`config.mk`:
```
export PLATFORM = asap7
export DESIGN_NAME = display_bcd_converter
export DESIGN_NICKNAME = d
export VERILOG_FILES = /design/src/rtl/display_bcd_converter.sv
export SDC_FILE = /design/constraint.sdc
export NUM_CORES = 1
export LEC_CHECK = 0
export BUFFER_PORTS_ARGS = -buffer_cell BUFx2_ASAP7_75t_R
export CAP_MARGIN = 20
export CORE_MARGIN = 1.2
export CORE_UTILIZATION = 31
export CORNER = BC
export DETAILED_ROUTE_END_ITERATION = 6
export PLACE_DENSITY = 0.5
export SKIP_LAST_GASP = 1
export SLEW_MARGIN = 20
export SYNTH_ARGS = -nofsm -noshare
export SYNTH_HDL_FRONTEND = slang
export SYNTH_SLANG_ARGS = --single-unit
export TNS_END_PERCENT = 100
```
`constraint.sdc`:
```
# times in ps, capacitances in fF
create_clock -name clk -period 370 [get_ports clk]
set_input_delay 55.5 -clock clk [delete_from_list [all_inputs] [get_ports clk]]
set_output_delay 55.5 -clock clk [all_outputs]
set_load 1 [all_outputs]
```
`src/rtl/display_bcd_converter.sv`:
```
// Signed 32-bit to 10-digit packed BCD converter with a one-bit-per-clock double-dabble engine.
// Optional leading-zero blanking is enabled by defining DISPLAY_BLANK_LEADING_EN.
module display_bcd_converter #(
  parameter int WIDTH  = 32,
  parameter int DIGITS = 10
) (
  input  logic                  clk,
  input  logic                  rst,
  input  logic                  we,
  input  logic [WIDTH-1:0]      wdata,
  output logic [WIDTH-1:0]      rdata,
  output logic [4*DIGITS-1:0]   bcd,
  output logic                  neg,
  output logic [DIGITS-1:0]     blank,
  output logic                  busy,
  output logic                  valid
);

  localparam int SRW = 4 * DIGITS + WIDTH;
  localparam int CW  = $clog2(WIDTH);

  typedef enum logic [0:0] {
    IDLE = 1'b0,
    CONV = 1'b1
  } state_t;

  state_t             state;
  state_t             next_state;
  logic [SRW-1:0]     sr;
  logic [SRW-1:0]     stepped;
  logic [CW-1:0]      cnt;
  logic               sign_work;
  logic               pend;
  logic [WIDTH-1:0]   pend_data;
  logic               commit;
  logic               start;
  logic [WIDTH-1:0]   start_val;
  logic [DIGITS-1:0]  blank_next;

  function automatic logic [WIDTH-1:0] magnitude(input logic [WIDTH-1:0] v);
    if (v[WIDTH-1]) begin
      return ~v + WIDTH'(1);
    end else begin
      return v;
    end
  endfunction

  // One double-dabble iteration: add 3 to every BCD nibble >= 5, then shift left.
  function automatic logic [SRW-1:0] dabble_step(input logic [SRW-1:0] cur);
    logic [SRW-1:0] adj;
    adj = cur;
    for (int d = 0; d < DIGITS; d++) begin
      if (cur[WIDTH+4*d +: 4] >= 4'd5) begin
        adj[WIDTH+4*d +: 4] = cur[WIDTH+4*d +: 4] + 4'd3;
      end else begin
        adj[WIDTH+4*d +: 4] = cur[WIDTH+4*d +: 4];
      end
    end
    return {adj[SRW-2:0], 1'b0};
  endfunction

`ifdef DISPLAY_BLANK_LEADING_EN
  function automatic logic [DIGITS-1:0] lead_blank(input logic [4*DIGITS-1:0] digits);
    logic [DIGITS-1:0] mask;
    logic              seen;
    mask = '0;
    seen = 1'b0;
    for (int i = DIGITS - 1; i > 0; i--) begin
      if (digits[4*i +: 4] != 4'd0) begin
        seen = 1'b1;
      end else begin
        seen = seen;
      end
      mask[i] = ~seen;
    end
    mask[0] = 1'b0;
    return mask;
  endfunction
`endif

  // Next-state logic and conversion start selection; a same-cycle write beats the pending value.
  always_comb begin
    next_state = state;
    commit     = (state == CONV) && (cnt == CW'(WIDTH - 1));
    stepped    = dabble_step(sr);
    start      = 1'b0;
    start_val  = wdata;
    case (state)
      IDLE: begin
        if (we) begin
          next_state = CONV;
          start      = 1'b1;
        end else begin
          next_state = IDLE;
        end
      end
      CONV: begin
        if (commit && (we || pend)) begin
          next_state = CONV;
          start      = 1'b1;
          start_val  = we ? wdata : pend_data;
        end else if (commit) begin
          next_state = IDLE;
        end else begin
          next_state = CONV;
        end
      end
      default: begin
        next_state = IDLE;
      end
    endcase
`ifdef DISPLAY_BLANK_LEADING_EN
    blank_next = lead_blank(stepped[SRW-1:WIDTH]);
`else
    blank_next = '0;
`endif
  end

  // State, conversion datapath and committed outputs.
  always_ff @(posedge clk) begin
    if (rst) begin
      state     <= IDLE;
      sr        <= '0;
      cnt       <= '0;
      sign_work <= 1'b0;
      pend      <= 1'b0;
      pend_data <= '0;
      rdata     <= '0;
      bcd       <= '0;
      neg       <= 1'b0;
      blank     <= '0;
      busy      <= 1'b0;
      valid     <= 1'b0;
    end else begin
      state <= next_state;
      busy  <= (next_state == CONV);
      valid <= commit;
      if (we) begin
        rdata <= wdata;
      end
      if (start) begin
        sr        <= {{(4*DIGITS){1'b0}}, magnitude(start_val)};
        sign_work <= start_val[WIDTH-1];
        cnt       <= '0;
        pend      <= 1'b0;
      end else if (state == CONV) begin
        sr  <= stepped;
        cnt <= cnt + CW'(1);
        if (we) begin
          pend_data <= wdata;
          pend      <= 1'b1;
        end
      end
      // Outputs move only on the commit edge so downstream never sees partial digits.
      if (commit) begin
        bcd   <= stepped[SRW-1:WIDTH];
        neg   <= sign_work;
        blank <= blank_next;
      end
    end
  end

endmodule
```
==> flow_metrics.env <==
export IMPL_die_w_um=24.15
export IMPL_holdPathStages=2
export IMPL_coreArea_um2=461.9
export IMPL_clock_power_share_pct=45.4
export IMPL_gp_congestion=0.5504
export IMPL_place_ws_ps=26.98
export IMPL_worstSetupPathType="flop to output port"
export IMPL_syn_inst=1160
export IMPL_r2r_slack_ps=30
export IMPL_skew_ps=15.02
export IMPL_cts_tree="built"
export IMPL_clock_latency_ps=70
export IMPL_synth_ff_type="DFFHQNx1"
export IMPL_grt_use_total_pct=6.710
export IMPL_async_reset_ff_share_pct=0
export IMPL_r2r_cells=9
export IMPL_seq_power_share_pct=41.4
export IMPL_drc=0
export IMPL_drive_gt1_share_pct=37.55
export IMPL_fin_crit_sh_pct=93.21
export IMPL_cts_reportedPaths_clkPinSlew_ps=17
export IMPL_fin_nets=1263
export IMPL_switchingPower_mw=0.5314
export IMPL_max_slew_margin_pct=48.92
export IMPL_drtPass1Iterations=4
export IMPL_rsz0062_at_grt="false"
export IMPL_overflow=0
export IMPL_holdCritStartpoint="wdata[11]"
export IMPL_ys_warn_count=1
export IMPL_postCtsHoldBufs=0
export IMPL_cp_cell_sequence="BUFx3 -> BUFx6f -> INVx3 -> BUFx3 -> BUFx2"
export IMPL_ys_ff_latch=186
export IMPL_vias=10237
export IMPL_hp_class="input pin to flop"
export IMPL_n_antenna_cell=0
export IMPL_start_util_pct=31.74
export IMPL_r2r_end="sr[31]"
export IMPL_max_cap_violations=0
export IMPL_cp_arrival_ps=289
export IMPL_pwr_density_cell_mw_per_mm2=12390
export IMPL_ys_seq_area_share_pct=37.00
export IMPL_rows=79
export IMPL_cp_start_kind="flop"
export IMPL_pwr_share_comb_pct=13.2
export IMPL_layout_min_cycle_time_ps=344.9
export IMPL_place_area_um2=155.1
export IMPL_internal_power_mw=1.492
export IMPL_grt_pass1_wl_mm=4.997
export IMPL_status="finished, final reports clean"
export IMPL_grt_max_degree=70
export IMPL_cpMaxStageDelayCell="DFFHQNx2"
export IMPL_stdcell_area_um2=163.2
export IMPL_h_tree_depth=4
export IMPL_wl_per_cell_um=2.312
export IMPL_fill_cells=2166
export IMPL_cts_buffer_depth=2
export IMPL_tightest_slew_ps=163.5
export IMPL_crit_fanout=69
export IMPL_p_leak_nw=103.8
export IMPL_cts_buffers=17
export IMPL_timing_critical_path_mode_cell="BUFx3"
export IMPL_hold_viol=0
export IMPL_wirelength_mm=3.234
export IMPL_peakVddDrop_mv=5.717
export IMPL_critPathCaptureType="output port"
export IMPL_final_setup_viol_count=0
export IMPL_cp_slowest_stage_delay_ps=45
export IMPL_ys_types=36
export IMPL_die_h_um=24.15
export IMPL_layout_setup_ws_ps=25.14
export IMPL_regToRegStartpoint="cnt[2]"
export IMPL_drtAntennaViolNets=0
export IMPL_syn_to_final_growth_pct=11.35
export IMPL_dieArea_um2=583.0
export IMPL_fin_tns_setup_ps=0
export IMPL_grt_pass1_vias=9132
export IMPL_cts_sinks=186
export IMPL_avgSynthCellArea_um2=0.1264
export IMPL_io_buffers=109
export IMPL_syn_cell_area_um2=146.6
export IMPL_required_ps=315
export IMPL_fmax_mhz=2900
export IMPL_drv_slew=0
export IMPL_dp_hpwl_mm=2.292
export IMPL_min_to="rdata[11]"
export IMPL_vias_per_cell=7.317
export IMPL_ios=120
export IMPL_root_buffer="BUFx8"
export IMPL_drt_iter0_markers=225
export IMPL_switching_share_pct=26.27
==> cells by family (layout without fill, tap and decap cells) <==
| family | after synthesis | in the layout | synth area share [%] |
|---|---|---|---|
| AOI/OAI and AO/OA | 373 | 373 | 29.27 |
| and+or+nand+nor | 350 | 350 | 21.61 |
| buffers and inverters | 217 | 289 | 8.483 |
| DFF | 186 | 186 | 37.00 |
| xor gates and xnor gates | 33 | 33 | 3.610 |
| other | 1 | 10 | 0.02984 |
==> worst max path at each step <==
stage	from	endpoint	depth (start not counted)
after floorplan	we	sr[27]	11
after global placement	we	sr[27]	10
after detailed placement	we	sr[27]	10
after CTS	state	busy	5
after global routing	state	busy	5
final	state	busy	5
==> cell usage in the layout, fill, tap and decap left out, drive strengths merged, types with 30 or more instances in the layout <==
| cell type | Yosys | final |
|---|---|---|
| BUF | 96 | 159 |
| INV | 121 | 129 |
| NOR2 | 45 | 45 |
| OA21 | 71 | 71 |
| NAND2 | 142 | 142 |
| OA211 | 104 | 104 |
| AO21 | 79 | 79 |
| OR3 | 30 | 30 |
| AND2 | 62 | 62 |
| DFFHQN | 186 | 186 |
==> state kept, by name (all words and copies together) (netlist names) <==
signal / flops
rdata: 32
sr: 72
pend_data: 32
pend: 1
bcd: 40
state: 1
cnt: 5
valid: 1
neg: 1
sign_work: 1
==> cell type report <==
| cell class | count | area (um^2) | area share, % |
|---|---|---|---|
| tie cells | 10 | 0.4374 | 0.2680 |
| well taps | 158 | 4.607 | 2.822 |
| multi-input cells | 756 | 79.90 | 48.95 |
| repair buffers | 136 | 10.60 | 6.493 |
| inverters | 121 | 5.336 | 3.269 |
| clock buffers | 23 | 6.838 | 4.189 |
| clock inverters | 9 | 1.268 | 0.7771 |
| flip-flops and latches | 186 | 54.25 | 33.24 |
==> layer usage <==
metal	part of all wire, %	up-vias	track usage, %	routed length, um
M1	-	4101	-	-
M2	46	5675	16.63	1495
M3	44	399	11.94	1437
M4	6.9	62	2.396	224
M5	2.4	0	2.091	77
M6	0	0	0	0
M7	0	-	0	0
==> what timing repair did <==
item | CTS | global route
gates resized for setup | 0 | 2
setup endpoints to repair | 0 | 1
setup buffers | 0 | 0
endpoints found under the hold margin | 0 | 0
==> cell usage after synthesis (3+ instances only) <==
master	instances	share of area, %
AOI21x1	24	1.9
AND2x2	62	3.7
OA211x2	104	8.3
OR5x1	8	0.64
AO22x1	4	0.36
OR4x1	15	1.0
AOI22x1	3	0.30
AOI211x1	17	2.0
INVx1	121	3.6
OR3x1	30	1.8
XNOR2x2	28	3.1
AND5x1	3	0.24
OAI21x1	25	2.0
NOR2x1	44	2.6
NAND2x1	142	8.5
OA21x2	71	4.9
OAI22x1	13	1.3
BUFx2	90	4.5
AO221x1	13	1.3
AO32x1	6	0.48
AND3x1	22	1.3
AO21x1	79	4.7
DFFHQNx1	186	37
BUFx3	5	0.30
OR2x2	11	0.66
OA22x2	8	0.80
XOR2x2	5	0.55
AND4x1	7	0.49
NAND3x1	3	0.33
==> critical path, delay by kind of cell, from the launching register on <==
kind,cells,cell delay (ps)
buffers and inverters,5,131
flip-flops,1,45
==> metrics by stage <==
step / utilization [%] / std cells / power [mW] / hold WS [ps]
5_1_grt: 35.34 / 1399 / 2.080 / 1.617
6_report: 35.34 / 1399 / 2.023 / 7.010
3_3_place_gp: 33.58 / 1367 / 1.127 / 40.24
4_1_cts: 35.34 / 1399 / 2.038 / 8.772
2_1_floorplan: - / 1169 / 1.083 / 38.54
3_5_place_dp: 33.58 / 1367 / 1.128 / 40.02
==> power by group through the flow <==
stage / logic, mW / registers, mW / clock network [mW]
finish: 0.266 / 0.838 / 0.919
global route: 0.281 / 0.840 / 0.959
global placement: 0.266 / 0.861 / 0
floorplan: 0.229 / 0.854 / 0
detailed placement: 0.267 / 0.861 / 0
CTS: 0.267 / 0.839 / 0.931
(Power assumes the default switching activity.)
